--- src/rtl/pc_sequencer_if.sv ---
// Control and status bundle for pc_sequencer.
// master drives control and LUT writes; slave is the sequencer.
interface pc_sequencer_if #(
  parameter int D  = 12,
  parameter int LW = 4
);
  logic          start;
  logic          stall;
  logic          halt;
  logic          branch_en;
  logic          call_en;
  logic [1:0]    imm_or_lut;
  logic [LW-1:0] sel;
  logic          lut_we;
  logic [LW-1:0] lut_waddr;
  logic [D-1:0]  lut_wdata;
  logic [D-1:0]  pc;
  logic          done;
  logic          err;

  modport master (
    output start, stall, halt, branch_en, call_en,
    output imm_or_lut, sel,
    output lut_we, lut_waddr, lut_wdata,
    input  pc, done, err
  );

  modport slave (
    input  start, stall, halt, branch_en, call_en,
    input  imm_or_lut, sel,
    input  lut_we, lut_waddr, lut_wdata,
    output pc, done, err
  );
endinterface

--- src/rtl/pc_sequencer.sv ---
// Program counter sequencer: branch-target LUT and optional return stack.
// Define PC_SEQUENCER_RAS_EN to build the return-address stack and err flag.
module pc_sequencer #(
  parameter int D         = 12,
  parameter int LUT_DEPTH = 16,
  parameter int RAS_DEPTH = 4
) (
  input logic          clk,
  input logic          reset_n,
  pc_sequencer_if.slave bus
);
  localparam int LW = (LUT_DEPTH > 1) ? $clog2(LUT_DEPTH) : 1;

  typedef enum logic [1:0] {
    M_REL_IMM = 2'b00,
    M_REL_LUT = 2'b01,
    M_ABS_LUT = 2'b10,
    M_RET     = 2'b11
  } mode_e;

  logic [D-1:0] pc_q, pc_d;
  logic         done_q, done_d;
  logic [D-1:0] lut_q [LUT_DEPTH];
  logic [D-1:0] lut_rd;
  logic [D-1:0] sext;
  logic [D-1:0] pc_inc;
  logic [D-1:0] tgt;
  logic         taken;

  assign pc_inc = pc_q + 1'b1;
  assign sext   = {{(D-LW){bus.sel[LW-1]}}, bus.sel};
  assign taken  = bus.branch_en | bus.call_en;

  // LUT is read from the registers, so a same-cycle write is not seen
  assign lut_rd = (32'(bus.sel) < LUT_DEPTH) ? lut_q[bus.sel] : '0;

  always_comb begin
    unique case (mode_e'(bus.imm_or_lut))
      M_REL_IMM: tgt = pc_q + sext;
      M_REL_LUT: tgt = pc_q + lut_rd;
      M_ABS_LUT: tgt = lut_rd;
      default:   tgt = pc_inc;
    endcase
  end

`ifdef PC_SEQUENCER_RAS_EN
  localparam int SW = $clog2(RAS_DEPTH + 1);
  localparam int RW = (RAS_DEPTH > 1) ? $clog2(RAS_DEPTH) : 1;
  localparam logic [SW-1:0] FULL = SW'(RAS_DEPTH);

  logic [D-1:0]  ras_q [RAS_DEPTH];
  logic [SW-1:0] sp_q, sp_d;
  logic          err_q, err_d;
  logic          push;
  logic [RW-1:0] top_idx;
  logic [RW-1:0] push_idx;

  assign top_idx  = RW'(sp_q - 1'b1);
  assign push_idx = RW'(sp_q);
`endif

  always_comb begin
    pc_d   = pc_q;
    done_d = done_q;
`ifdef PC_SEQUENCER_RAS_EN
    sp_d   = sp_q;
    err_d  = err_q;
    push   = 1'b0;
`endif
    if (bus.start) begin
      pc_d   = '0;
      done_d = 1'b0;
    end else if (done_q || bus.stall) begin
      pc_d = pc_q;
    end else if (bus.halt) begin
      done_d = 1'b1;
    end else if (taken) begin
`ifdef PC_SEQUENCER_RAS_EN
      if (mode_e'(bus.imm_or_lut) == M_RET) begin
        if (sp_q == '0) begin
          err_d = 1'b1;
          pc_d  = pc_inc;
        end else begin
          pc_d = ras_q[top_idx];
          sp_d = sp_q - 1'b1;
        end
      end else begin
        pc_d = tgt;
        // a full stack drops the push but the call still branches
        if (bus.call_en) begin
          if (sp_q == FULL) begin
            err_d = 1'b1;
          end else begin
            push = 1'b1;
            sp_d = sp_q + 1'b1;
          end
        end
      end
`else
      pc_d = tgt;
`endif
    end else begin
      pc_d = pc_inc;
    end
  end

  always_ff @(posedge clk or negedge reset_n) begin
    if (!reset_n) begin
      pc_q   <= '0;
      done_q <= 1'b0;
      for (int i = 0; i < LUT_DEPTH; i++) begin
        lut_q[i] <= '0;
      end
    end else begin
      pc_q   <= pc_d;
      done_q <= done_d;
      if (bus.lut_we && (32'(bus.lut_waddr) < LUT_DEPTH)) begin
        lut_q[bus.lut_waddr] <= bus.lut_wdata;
      end
    end
  end

`ifdef PC_SEQUENCER_RAS_EN
  always_ff @(posedge clk or negedge reset_n) begin
    if (!reset_n) begin
      sp_q  <= '0;
      err_q <= 1'b0;
      for (int i = 0; i < RAS_DEPTH; i++) begin
        ras_q[i] <= '0;
      end
    end else begin
      sp_q  <= sp_d;
      err_q <= err_d;
      if (push) begin
        ras_q[push_idx] <= pc_inc;
      end
    end
  end

  assign bus.err = err_q;
`else
  assign bus.err = 1'b0;
`endif

  assign bus.pc   = pc_q;
  assign bus.done = done_q;
endmodule

--- src/flat_wrapper.sv ---
// flat-port wrapper written by rule: the top's interface ports become plain ports
module pc_sequencer_flat 
#(
  parameter int D         = 12,
  parameter int LUT_DEPTH = 16,
  parameter int RAS_DEPTH = 4
)
  (clk, reset_n, bus_start, bus_stall, bus_halt, bus_branch_en, bus_call_en, bus_imm_or_lut, bus_sel, bus_lut_we, bus_lut_waddr, bus_lut_wdata, bus_pc, bus_done, bus_err);
  pc_sequencer_if #(.D(D), .LW(4)) bus_i ();
  input logic clk;
  input logic reset_n;
  input wire logic [$bits(bus_i.start)-1:0] bus_start;
  input wire logic [$bits(bus_i.stall)-1:0] bus_stall;
  input wire logic [$bits(bus_i.halt)-1:0] bus_halt;
  input wire logic [$bits(bus_i.branch_en)-1:0] bus_branch_en;
  input wire logic [$bits(bus_i.call_en)-1:0] bus_call_en;
  input wire logic [$bits(bus_i.imm_or_lut)-1:0] bus_imm_or_lut;
  input wire logic [$bits(bus_i.sel)-1:0] bus_sel;
  input wire logic [$bits(bus_i.lut_we)-1:0] bus_lut_we;
  input wire logic [$bits(bus_i.lut_waddr)-1:0] bus_lut_waddr;
  input wire logic [$bits(bus_i.lut_wdata)-1:0] bus_lut_wdata;
  output wire logic [$bits(bus_i.pc)-1:0] bus_pc;
  output wire logic [$bits(bus_i.done)-1:0] bus_done;
  output wire logic [$bits(bus_i.err)-1:0] bus_err;
  assign bus_i.start = bus_start;
  assign bus_i.stall = bus_stall;
  assign bus_i.halt = bus_halt;
  assign bus_i.branch_en = bus_branch_en;
  assign bus_i.call_en = bus_call_en;
  assign bus_i.imm_or_lut = bus_imm_or_lut;
  assign bus_i.sel = bus_sel;
  assign bus_i.lut_we = bus_lut_we;
  assign bus_i.lut_waddr = bus_lut_waddr;
  assign bus_i.lut_wdata = bus_lut_wdata;
  assign bus_pc = bus_i.pc;
  assign bus_done = bus_i.done;
  assign bus_err = bus_i.err;
  pc_sequencer #(.D(D), .LUT_DEPTH(LUT_DEPTH), .RAS_DEPTH(RAS_DEPTH)) u_core (.clk(clk), .reset_n(reset_n), .bus(bus_i));
endmodule
--- config.mk ---
export PLATFORM = ihp-sg13g2
export DESIGN_NAME = pc_sequencer_flat
export DESIGN_NICKNAME = d
export VERILOG_FILES = /design/src/rtl/pc_sequencer_if.sv /design/src/rtl/pc_sequencer.sv /design/src/flat_wrapper.sv
export SDC_FILE = /design/constraint.sdc
export NUM_CORES = 1
export LEC_CHECK = 0
export ABC_CLOCK_PERIOD_IN_PS = 1710
export BUFFER_PORTS_ARGS = -buffer_cell sg13g2_buf_2
export CORE_AREA = 20 20 214 266
export CTS_CLUSTER_SIZE = 6
export DETAILED_ROUTE_END_ITERATION = 10
export DIE_AREA = 0 0 234 286
export GPL_ROUTABILITY_DRIVEN = 1
export GPL_TIMING_DRIVEN = 1
export HOLD_SLACK_MARGIN = 0.1
export SLEW_MARGIN = 10
export SYNTH_ARGS = -nofsm -noshare
export SYNTH_HDL_FRONTEND = slang
export SYNTH_SLANG_ARGS = --single-unit
--- constraint.sdc ---
create_clock -name clk -period 1.71 [get_ports clk]
set_input_delay 0.0855 -clock clk [delete_from_list [all_inputs] [get_ports clk]]
set_output_delay 0.0855 -clock clk [all_outputs]
set_load 0.005 [all_outputs]
==> flow_summary.toml, run 1 <==
[run_status]
outcome = "finished with violations"
failed_checks = "negative setup slack"

[power]
totalPowerFinal_mw = 15.52
static-leakage-power_nw = 1658
max-vdd-ir-drop_uv = 7067
power_per_cell_area_nw_per_um2 = 664.8

[critical_path]
cp_slowest_cell = "sg13g2_mux4_1"
worst_path_most_repeated_cell = "sg13g2_o21ai_1"
worstPathCellList = "mux4_1, mux2_1, o21ai_1, nand3b_1, and3_2, o21ai_1, nand4_1, a22oi_1, o21ai_1, buf_2, xnor2_1, o21ai_1"
timing.setup.critical_path_class = "reg -> reg"
worstPathMaxFanout = 4
setup_crit_end_kind = "flip-flop"
crit_required_ns = 1.88
crit_path_start_kind = "flip-flop"
critical_path_arrival_ns = 2.08
delay_of_the_slowest_critical_path_stage_ns = 0.19

[floorplan]
die_height_um = 286
pin_count = 44
fp.dieArea_sq_um = 66920
core_sq_um = 46800
dieWidth_um = 234
rows = 64
floorplan.initialDensity = 0.4076
nWellTaps = 0

[timing]
timing.fmax_mhz = 523.6
slew_at_the_pin_closest_to_its_max_slew_limit_ns = 0.4024
timing.setup.tns_ns = -1.237
fanout_violations = 0
layout_setup_ws_ns = -0.1998
finalHoldViolations = 0
finalSetupViolCount = 9
holdWs_ns = 0.1223
layout_worst_path_cycle_share = 1.117
final_max_slew_viol_count = 0
clock_skew_ns = 0.01060
unrepaired_setup_endpoints_after_global_routing = "yes"
worst_rel_slew_slack = 0.8395
final_period_minus_worst_setup_slack_ns = 1.910

[global_route]
via_count_of_the_first_global_routing_pass = 7770
grt_max_degree = 9
initial_antenna_violation_count = 0
grt-ovfl-total = 0
groute.usage.overall = 0.07286
grt_first_pass_wirelength_mm = 55.75

[job]
max_cap_violations = 0

[detailed_routing]
drc = 0
drt-vias-per-instance = 6.570
drt-metal2-wl_mm = 19.91
drt_iter0_markers = 360
postRouteAntennaNets = 0
finalWirelength_mm = 36.62
routed-via-count = 7372
detail_route.first_pass.iterations = 4
drt-wirelength-per-cell_um = 32.64
detailroute.wirelength.metal3_mm = 15.85
metal4_length_um = 871

[synth]
post_synthesis_net_count = 831
netlist_instances = 801
synth-seq-cells = 205
synth.avg_cell_area_sq_um = 23.82
synth_mux_area_frac = 0.3055
ys_types = 34
post_synth_xor_area_fraction = 0.01446
synth_simple_gate_area_frac = 0.06249
synth_compound_area_frac = 0.04354
synthesis.yosys.warnings = 1
dominant_combinational_cell_family_by_area_after_synthesis = "multiplexers"
seq_area_frac_synth = 0.5265
synth_area_sq_um = 19080

[cells_and_area]
multi_input_comb_area_sq_um = 8150
layout.cell_area.non_filler_sq_um = 23340
final_layout_size_suffix_gt1_frac = 0.1194
antenna-diode-count = 0
regArea_sq_um = 10050
final.fill_count = 2493
stdcell_count = 1122
layout_commonest_cell = "sg13g2_buf_1"
most_used_cells_in_the_layout_excluding_fill_and_tap_cells = "272 x sg13g2_buf_1, 212 x sg13g2_mux2_1, 203 x sg13g2_dfrbpq_1"
flow.area_growth_from_synthesis_pct = 22.35
finalCoreUtilization = 0.4988
layout_nets = 1147

[clock_tree]
cts.clk_slew.worst_paths_ns = 0.02
clock_sinks = 205
ctsRootBufferMaster = "sg13g2_buf_8"
cts_buffers = 44
tritoncts = "built"
cts_htree_levels = 3
clock_buffer_depth = 3
clk-insertion-delay-late_ns = 0.31

[placed_design]
worst_setup_timing_slack_at_the_placement_stage_ns = -0.3470
post_dp_cell_area_sq_um = 21010
numPlacedInstances = 1047
dpl.hpwl_mm = 27.02
gp_routability_congestion = 0.4780
port_buffers = 42

[worst_hold_path]
worst_hold_path_type = "in -> async"
## routing by layer
metal	part of all wire	GRT usage
Metal3	0.43	0.1109
Metal5	0	0
Metal2	0.54	0.1888
Metal4	0.024	0.0003275
## power by group
group	switching, mW	internal [mW]
combinational	0.704	1.22
sequential	0.358	7.83
clock	1.63	3.77
## kinds of logic (layout without fill, tap and decap cells)
group / count (synthesis) / in the layout
simple gates: 134 / 134
xor+xnor: 19 / 19
other cells: 1 / 1
flops: 205 / 205
buf+inv: 98 / 419
mux: 264 / 264
compound gates: 80 / 80
## worst max-delay path: cells and delay by family (launching register included)
| family | cells | cell delay (ns) |
|---|---|---|
| muxes | 2 | 0.34 |
| and+or+nand+nor | 3 | 0.47 |
| buffers and inverters | 1 | 0.10 |
| xor gates and xnor gates | 1 | 0.09 |
| DFF | 1 | 0.18 |
| AOI/OAI and AO/OA | 5 | 0.58 |
## final timing paths
check	start	cells after the start	slack (ns)	endpoint
setup / recovery	u_core.lut_q[15]	12	-0.20	u_core.bus.pc[9]
hold / removal	reset_n	2	0.12	u_core.lut_q[122]
setup reg to reg	u_core.lut_q[15]	12	-0.20	u_core.bus.pc[9]
hold reg to reg	u_core.lut_q[59]	1	0.31	u_core.lut_q[59]
max in group asynchronous	reset_n	4	1.03	u_core.lut_q[75]
min in group clk	bus_lut_wdata[8]	3	0.15	u_core.lut_q[140]
## Yosys cell counts
| cell | count | area share |
|---|---|---|
| sg13g2_tielo | 1 | 0.00038 |
| sg13g2_nand2b_1 | 14 | 0.0067 |
| sg13g2_a21o_1 | 8 | 0.0053 |
| sg13g2_xnor2_1 | 16 | 0.012 |
| sg13g2_a22oi_1 | 12 | 0.0068 |
| sg13g2_and3_1 | 4 | 0.0027 |
| sg13g2_mux4_1 | 52 | 0.10 |
| sg13g2_xor2_1 | 3 | 0.0023 |
| sg13g2_and3_2 | 1 | 0.00067 |
| sg13g2_nor3_1 | 24 | 0.011 |
| sg13g2_buf_16 | 2 | 0.0048 |
| sg13g2_nand2_1 | 23 | 0.0088 |
| sg13g2_a21oi_2 | 2 | 0.0015 |
| sg13g2_and2_1 | 9 | 0.0043 |
| sg13g2_nor4_2 | 1 | 0.0011 |
| sg13g2_buf_8 | 4 | 0.0049 |
| sg13g2_inv_2 | 1 | 0.00038 |
| sg13g2_nor4_1 | 4 | 0.0023 |
| sg13g2_nor2_1 | 28 | 0.011 |
| sg13g2_nor2b_1 | 6 | 0.0029 |
| sg13g2_buf_2 | 7 | 0.0033 |
| sg13g2_buf_1 | 63 | 0.024 |
| sg13g2_a21oi_1 | 20 | 0.0095 |
| sg13g2_nand4_1 | 6 | 0.0034 |
| sg13g2_or2_1 | 3 | 0.0014 |
| sg13g2_buf_4 | 8 | 0.0061 |
| sg13g2_nand2b_2 | 1 | 0.00076 |
| sg13g2_a221oi_1 | 8 | 0.0061 |
| sg13g2_inv_1 | 13 | 0.0037 |
| sg13g2_dfrbpq_1 | 205 | 0.53 |
| sg13g2_mux2_1 | 212 | 0.20 |
| sg13g2_nand3b_1 | 4 | 0.0027 |
| sg13g2_o21ai_1 | 30 | 0.014 |
| sg13g2_nand3_1 | 6 | 0.0029 |
## timing repair
item,CTS,global route
endpoints found under the hold margin,26,0
hold buffers,11,0
endpoints found under the setup margin,9,10
setup buffers,12,4
pin swaps,16,11
gates resized for setup,4,2
## registers in the layout, indices dropped and copies added, names as in the netlist
name / count
u_core.lut_q: 192
u_core.bus.pc: 12
u_core.bus.done: 1
## layout make-up
type,instances,share of cell area
tie cells,1,0.0003109
clock inverters,2,0.0006996
inverters,14,0.003343
multi-input cells,497,0.3492
repair buffers,354,0.1292
flip-flops and latches,205,0.4304
clock buffers,49,0.08683
(Power assumes the default switching activity.)
==> run 2: changes to the inputs <==
--- a/config.mk
+++ b/config.mk
@@ -5,15 +5,20 @@
 export SDC_FILE = /design/constraint.sdc
 export NUM_CORES = 1
 export LEC_CHECK = 0
+export ABC_AREA = 1
 export ABC_CLOCK_PERIOD_IN_PS = 1710
 export BUFFER_PORTS_ARGS = -buffer_cell sg13g2_buf_2
-export CORE_AREA = 20 20 214 266
+export CELL_PAD_IN_SITES_DETAIL_PLACEMENT = 1
+export CELL_PAD_IN_SITES_GLOBAL_PLACEMENT = 1
+export CORE_AREA = 20 20 218 270
 export CTS_CLUSTER_SIZE = 6
 export DETAILED_ROUTE_END_ITERATION = 10
-export DIE_AREA = 0 0 234 286
+export DIE_AREA = 0 0 238 290
 export GPL_ROUTABILITY_DRIVEN = 1
 export GPL_TIMING_DRIVEN = 1
 export HOLD_SLACK_MARGIN = 0.1
+export PLACE_DENSITY_LB_ADDON = 0.1
+export REMOVE_ABC_BUFFERS = 1
 export SLEW_MARGIN = 10
 export SYNTH_ARGS = -nofsm -noshare
 export SYNTH_HDL_FRONTEND = slang
==> flow_summary.toml, run 2 <==
[clock_tree]
clock_buffer_depth = 3
clk-insertion-delay-late_ns = 0.31
clock_sinks = 205
cts_buffers = 44
ctsRootBufferMaster = "sg13g2_buf_8"
tritoncts = "built"
cts.clk_slew.worst_paths_ns = 0.02
cts_htree_levels = 3

[critical_path]
setup_crit_end_kind = "flip-flop"
timing.critical_path.max_delay_family = "simple AND/OR/NAND/NOR gates"
worstPathMaxFanout = 2
critical_path.n_buffers_inverters = 3
crit_required_ns = 1.91
critical_path_arrival_ns = 2.42
worst_path_most_repeated_cell = "sg13g2_nand2_2"
delay_of_the_slowest_critical_path_stage_ns = 0.21
cp_slowest_cell = "sg13g2_nand3_1"
crit_path_start_kind = "flip-flop"
timing.setup.critical_path_class = "reg -> reg"

[timing]
finalHoldViolations = 0
finalSetupViolCount = 10
clock_skew_ns = 0.01237
final_period_minus_worst_setup_slack_ns = 2.225
final_max_slew_viol_count = 0
unrepaired_setup_endpoints_after_global_routing = "yes"
slew_at_the_pin_closest_to_its_max_slew_limit_ns = 0.4032
timing.fmax_mhz = 449.4
layout_setup_ws_ns = -0.5154
layout_worst_path_cycle_share = 1.301
worst_rel_slew_slack = 0.8392
fanout_violations = 0

[synth]
synth_largest_area_cell = "sg13g2_dfrbpq_1"
synth.cells.most_frequent = "309 x sg13g2_nand2_1, 257 x sg13g2_o21ai_1, 205 x sg13g2_dfrbpq_1"
netlist_instances = 1361
synth_top_cells_by_area = "sg13g2_dfrbpq_1 51%, sg13g2_o21ai_1 12%, sg13g2_nand2_1 11%"
synthesis.yosys.warnings = 1
synth_area_sq_um = 19730
yosys.cell_count.top_type = "sg13g2_nand2_1"
synth-seq-cells = 205
ys_types = 28
post_synth_top_area_share = 0.5090
synth.avg_cell_area_sq_um = 14.50
yosys_most_used_dff = "sg13g2_dfrbpq_1"
seq_area_frac_synth = 0.5090

[floorplan]
pin_count = 44
rows = 65
die_height_um = 290
floorplan.initialDensity = 0.4060
core_sq_um = 48590
dieWidth_um = 238
fp.dieArea_sq_um = 69020
nWellTaps = 0

[detailed_routing]
routed-via-count = 10610
finalWirelength_mm = 49.79
drt-metal2-wl_mm = 28.70
drc = 0
postRouteAntennaNets = 0
detail_route.first_pass.iterations = 5
metal4_length_mm = 1.536
drt_iter0_markers = 538
detailroute.wirelength.metal3_mm = 19.56
drt-vias-per-instance = 5.866
drt-wirelength-per-cell_um = 27.52

[run_status]
failed_checks = "negative setup slack"
outcome = "finished with violations"

[global_route]
grt-ovfl-total = 0
groute.usage.overall = 0.09587
grt_max_degree = 9
initial_antenna_violation_count = 0
grt_first_pass_wirelength_mm = 77.16
via_count_of_the_first_global_routing_pass = 11120

[cells_and_area]
most_used_cells_in_the_layout_excluding_fill_and_tap_cells = "374 x sg13g2_buf_1, 299 x sg13g2_nand2_1, 257 x sg13g2_o21ai_1"
layout_nets = 1834
largest_register = "u_core.lut_q"
largest_register_ffs = 192
final_layout_size_suffix_gt1_frac = 0.1172
layout_commonest_cell = "sg13g2_buf_1"
flow.area_growth_from_synthesis_pct = 27.47
antenna-diode-count = 0
final.fill_count = 3398

[placed_design]
gp_routability_congestion = 0.4929
worst_setup_timing_slack_at_the_placement_stage_ns = -0.7399
dpl.hpwl_mm = 38.19
port_buffers = 42

[worst_hold_path]
worst_hold_path_type = "in -> reg"

[job]
max_cap_violations = 0

[power]
static-leakage-power_nw = 1457
power_per_cell_area_nw_per_um2 = 611.7
totalPowerFinal_mw = 15.38
max-vdd-ir-drop_uv = 8986
==> run 2: where the power goes <==
part	switching, mW	internal [mW]
registers	0.304	7.71
logic	1.04	0.864
clock network	1.69	3.77
==> run 2: logic make-up after synthesis <==
group | share of synthesized area
other cells | 0.0003679
buf+inv | 0.09058
simple gates | 0.2289
flops | 0.5090
xor+xnor | 0.002943
compound gates | 0.1682
==> run 2: final timing paths <==
check | from | to | slack (ns) | cells past startpoint
min reg2reg | u_core.lut_q[117] | u_core.lut_q[117] | 0.28 | 2
max | u_core.lut_q[85] | u_core.bus.pc[10] | -0.52 | 27
min in group asynchronous | reset_n | u_core.lut_q[155] | 0.17 | 2
min | bus_halt | u_core.bus.pc[2] | 0.15 | 5
max reg2reg | u_core.lut_q[85] | u_core.bus.pc[10] | -0.52 | 27
max in group asynchronous | reset_n | u_core.lut_q[116] | 1.01 | 4
==> run 2: what timing repair did <==
| item | in CTS | in global routing |
|---|---|---|
| endpoints found under the setup margin | 8 | 12 |
| setup buffers | 59 | 13 |
| resized for setup | 12 | 22 |
| hold buffers | 14 | 0 |
| pin swaps | 21 | 26 |
| hold endpoints to repair | 38 | 0 |
==> run 2: metal layers <==
| metal | track usage | up-vias | part of all wire |
|---|---|---|---|
| Metal1 | - | 5532 | - |
| Metal2 | 0.2576 | 4906 | 0.58 |
| Metal3 | 0.1365 | 174 | 0.39 |
| Metal4 | 0.003458 | 0 | 0.031 |
| Metal5 | 0 | - | 0 |
==> run 2: layout make-up <==
| type | instances | area [sq um] | area share |
|---|---|---|---|
| sequential | 205 | 10050 | 0.3995 |
| multi-input combinational | 930 | 7989 | 0.3177 |
| timing repair buffer | 492 | 4327 | 0.1721 |
| clock buffer | 49 | 2027 | 0.08059 |
| inverter | 130 | 736.6 | 0.02929 |
| clock inverter | 2 | 16.33 | 0.0006493 |
| tie | 1 | 7.258 | 0.0002886 |
==> run 2: tightest hold or removal path, cell delays in order <==
cell and delay (ns):
sg13g2_buf_2 0.06, sg13g2_nand3b_1 0.08, sg13g2_nor2_1 0.09, sg13g2_o21ai_1 0.06
sg13g2_o21ai_1 0.04
==> run 2: stage by stage <==
stage | util | hold slack, ns | instance area, sq um | setup TNS [ns] | std cells
floorplan | - | 0.1382 | 18670 | -0.6494 | 1266
global placement | 0.4628 | 0.2154 | 22490 | -3.830 | 1706
detailed placement | 0.4628 | 0.2196 | 22490 | -4.713 | 1706
CTS | 0.5188 | 0.1111 | 25210 | -3.514 | 1828
global route | 0.5176 | 0.1469 | 25150 | -5.494 | 1809
finish | 0.5176 | 0.1459 | 25150 | -3.522 | 1809
==> run 3: changes to the inputs <==
--- a/config.mk
+++ b/config.mk
@@ -7,13 +7,13 @@
 export LEC_CHECK = 0
 export ABC_AREA = 1
 export ABC_CLOCK_PERIOD_IN_PS = 1710
-export BUFFER_PORTS_ARGS = -buffer_cell sg13g2_buf_2
+export BUFFER_PORTS_ARGS = -buffer_cell sg13g2_buf_4
 export CELL_PAD_IN_SITES_DETAIL_PLACEMENT = 1
 export CELL_PAD_IN_SITES_GLOBAL_PLACEMENT = 1
-export CORE_AREA = 20 20 218 270
+export CORE_AREA = 20 20 241 244
 export CTS_CLUSTER_SIZE = 6
 export DETAILED_ROUTE_END_ITERATION = 10
-export DIE_AREA = 0 0 238 290
+export DIE_AREA = 0 0 261 264
 export GPL_ROUTABILITY_DRIVEN = 1
 export GPL_TIMING_DRIVEN = 1
 export HOLD_SLACK_MARGIN = 0.1
==> flow_summary.toml, run 3 (synthesis gave the netlist of run 2 again) <==
[cells_and_area]
regArea_sq_um = 10040
final_layout_size_suffix_gt1_frac = 0.1277
final.fill_count = 3369
stdcell_count = 1864
largest_register = "u_core.lut_q"
multi_input_comb_area_sq_um = 7996
most_used_cells_in_the_layout_excluding_fill_and_tap_cells = "404 x sg13g2_buf_1, 300 x sg13g2_nand2_1, 257 x sg13g2_o21ai_1"
antenna-diode-count = 0
layout_nets = 1889
layout_commonest_cell = "sg13g2_buf_1"
layout.cell_area.non_filler_sq_um = 25840
largest_register_ffs = 192
flow.area_growth_from_synthesis_pct = 30.97

[global_route]
groute.usage.overall = 0.1022
grt-ovfl-total = 0
via_count_of_the_first_global_routing_pass = 11790
grt_first_pass_wirelength_mm = 82.34
grt_max_degree = 9
initial_antenna_violation_count = 0

[floorplan]
nWellTaps = 0
rows = 58
core_sq_um = 48410
pin_count = 44
dieWidth_um = 261
die_height_um = 264
floorplan.initialDensity = 0.4076
fp.dieArea_sq_um = 68900

[placed_design]
post_dp_cell_area_sq_um = 22830
gp_routability_congestion = 0.4833
dpl.hpwl_mm = 37.93
numPlacedInstances = 1721
port_buffers = 42

[run_status]
failed_checks = "negative setup slack"
outcome = "finished with violations"

[timing]
layout_worst_path_cycle_share = 1.320
timing.fmax_mhz = 443.1
layout_setup_ws_ns = -0.5469
slew_at_the_pin_closest_to_its_max_slew_limit_ns = 0.4571
finalHoldViolations = 0
holdWs_ns = 0.1624
worst_rel_slew_slack = 0.8177
finalSetupViolCount = 10
unrepaired_setup_endpoints_after_global_routing = "yes"
clock_skew_ns = 0.008227
final_period_minus_worst_setup_slack_ns = 2.257
fanout_violations = 0
final_max_slew_viol_count = 0

[power]
max-vdd-ir-drop_uv = 10230
power_per_cell_area_nw_per_um2 = 599.5
totalPowerFinal_mw = 15.49
static-leakage-power_nw = 1404

[critical_path]
crit_required_ns = 1.89
setup_crit_end_kind = "flip-flop"
worst-r2r-setup-slack_ns = -0.55
worstPathMaxFanout = 2
crit_path_start_kind = "flip-flop"
critical_path_arrival_ns = 2.44
timing.setup.critical_path_class = "reg -> reg"

[detailed_routing]
drc = 0
finalWirelength_mm = 52.07
postRouteAntennaNets = 0
drt_iter0_markers = 479
drt-wirelength-per-cell_um = 27.93
routed-via-count = 10990
detail_route.first_pass.iterations = 4
drt-vias-per-instance = 5.898

[worst_hold_path]
worst_hold_path_type = "in -> reg"

[clock_tree]
clk-insertion-delay-late_ns = 0.31
tritoncts = "built"
cts.clk_slew.worst_paths_ns = 0.02
cts_buffers = 44
cts_htree_levels = 3
clock_buffer_depth = 3
clock_sinks = 205
ctsRootBufferMaster = "sg13g2_buf_8"

[job]
max_cap_violations = 0
[run 3: changes by cell type in the layout (fill, tap and decap cells not counted), moves of 2 or more]
cell	previous run	this run
sg13g2_buf_4	9	62
sg13g2_buf_1	374	404
sg13g2_buf_2	71	46
sg13g2_buf_8	31	27
sg13g2_a21oi_1	93	91
sg13g2_a21oi_2	10	12
sg13g2_inv_1	123	121
sg13g2_inv_2	6	8
[run 3: where the power goes]
| part | total (mW) | switching [mW] | internal (mW) |
|---|---|---|---|
| clock | 5.47 | 1.70 | 3.77 |
| combinational | 2.01 | 1.09 | 0.925 |
| sequential | 8.01 | 0.304 | 7.71 |
| total | 15.5 | 3.09 | 12.4 |
[run 3: cell type report]
cell class	instances	share of cell area
clock inverter	2	0.0006319
timing repair buffer	547	0.1939
inverter	130	0.02865
tie	1	0.0002809
sequential	205	0.3887
clock buffer	49	0.07843
multi-input combinational	930	0.3094
[run 3: worst paths after layout]
path,startpoint,end,cells past startpoint
setup / recovery,u_core.lut_q[73],u_core.bus.pc[3],24
setup reg to reg,u_core.lut_q[73],u_core.bus.pc[3],24
hold / removal,bus_lut_waddr[2],u_core.lut_q[131],5
max in group asynchronous,reset_n,u_core.lut_q[42],6
hold reg to reg,u_core.lut_q[59],u_core.lut_q[59],2
min in group asynchronous,reset_n,u_core.lut_q[4],3
[run 3: what timing repair did]
action	CTS	global route
hold buffers	15	0
setup endpoints to repair	7	13
resized for setup	13	30
pin swaps	20	25
endpoints found under the hold margin	52	0
setup buffers	93	11
cloned	0	0
[run 3: worst max-delay path, cell delays in order (launching register included)]
cell and delay (ns):
sg13g2_dfrbpq_1 0.18, sg13g2_inv_2 0.05, sg13g2_nand2_2 0.03, sg13g2_nand3_1 0.12
sg13g2_nand3_1 0.11, sg13g2_nand3_1 0.15, sg13g2_nand3_1 0.13, sg13g2_buf_1 0.10
sg13g2_nand3_1 0.09, sg13g2_o21ai_1 0.10, sg13g2_nand2_2 0.08, sg13g2_nand2_2 0.05
sg13g2_buf_1 0.07, sg13g2_buf_1 0.08, sg13g2_buf_1 0.07, sg13g2_buf_1 0.06
sg13g2_buf_1 0.07, sg13g2_buf_1 0.07, sg13g2_buf_1 0.08, sg13g2_buf_1 0.09
sg13g2_a21oi_1 0.07, sg13g2_o21ai_1 0.06, sg13g2_a21oi_2 0.08, sg13g2_o21ai_1 0.10
sg13g2_o21ai_1 0.05
[run 3: per-layer routing]
metal   track usage  routed length [um]
Metal3       0.1618               22840
Metal2       0.2559               27930
Metal5            0                  38
Metal4     0.001582                1258
[run 3: per-stage QoR]
step | setup WS, ns | util | TNS [ns]
after floorplan | -0.2154 | - | -0.6494
after global placement | -0.5258 | 0.4717 | -3.171
after detailed placement | -0.5778 | 0.4717 | -3.737
after CTS | -0.3439 | 0.5334 | -2.758
after global routing | -0.7213 | 0.5338 | -5.994
final | -0.5469 | 0.5338 | -4.296
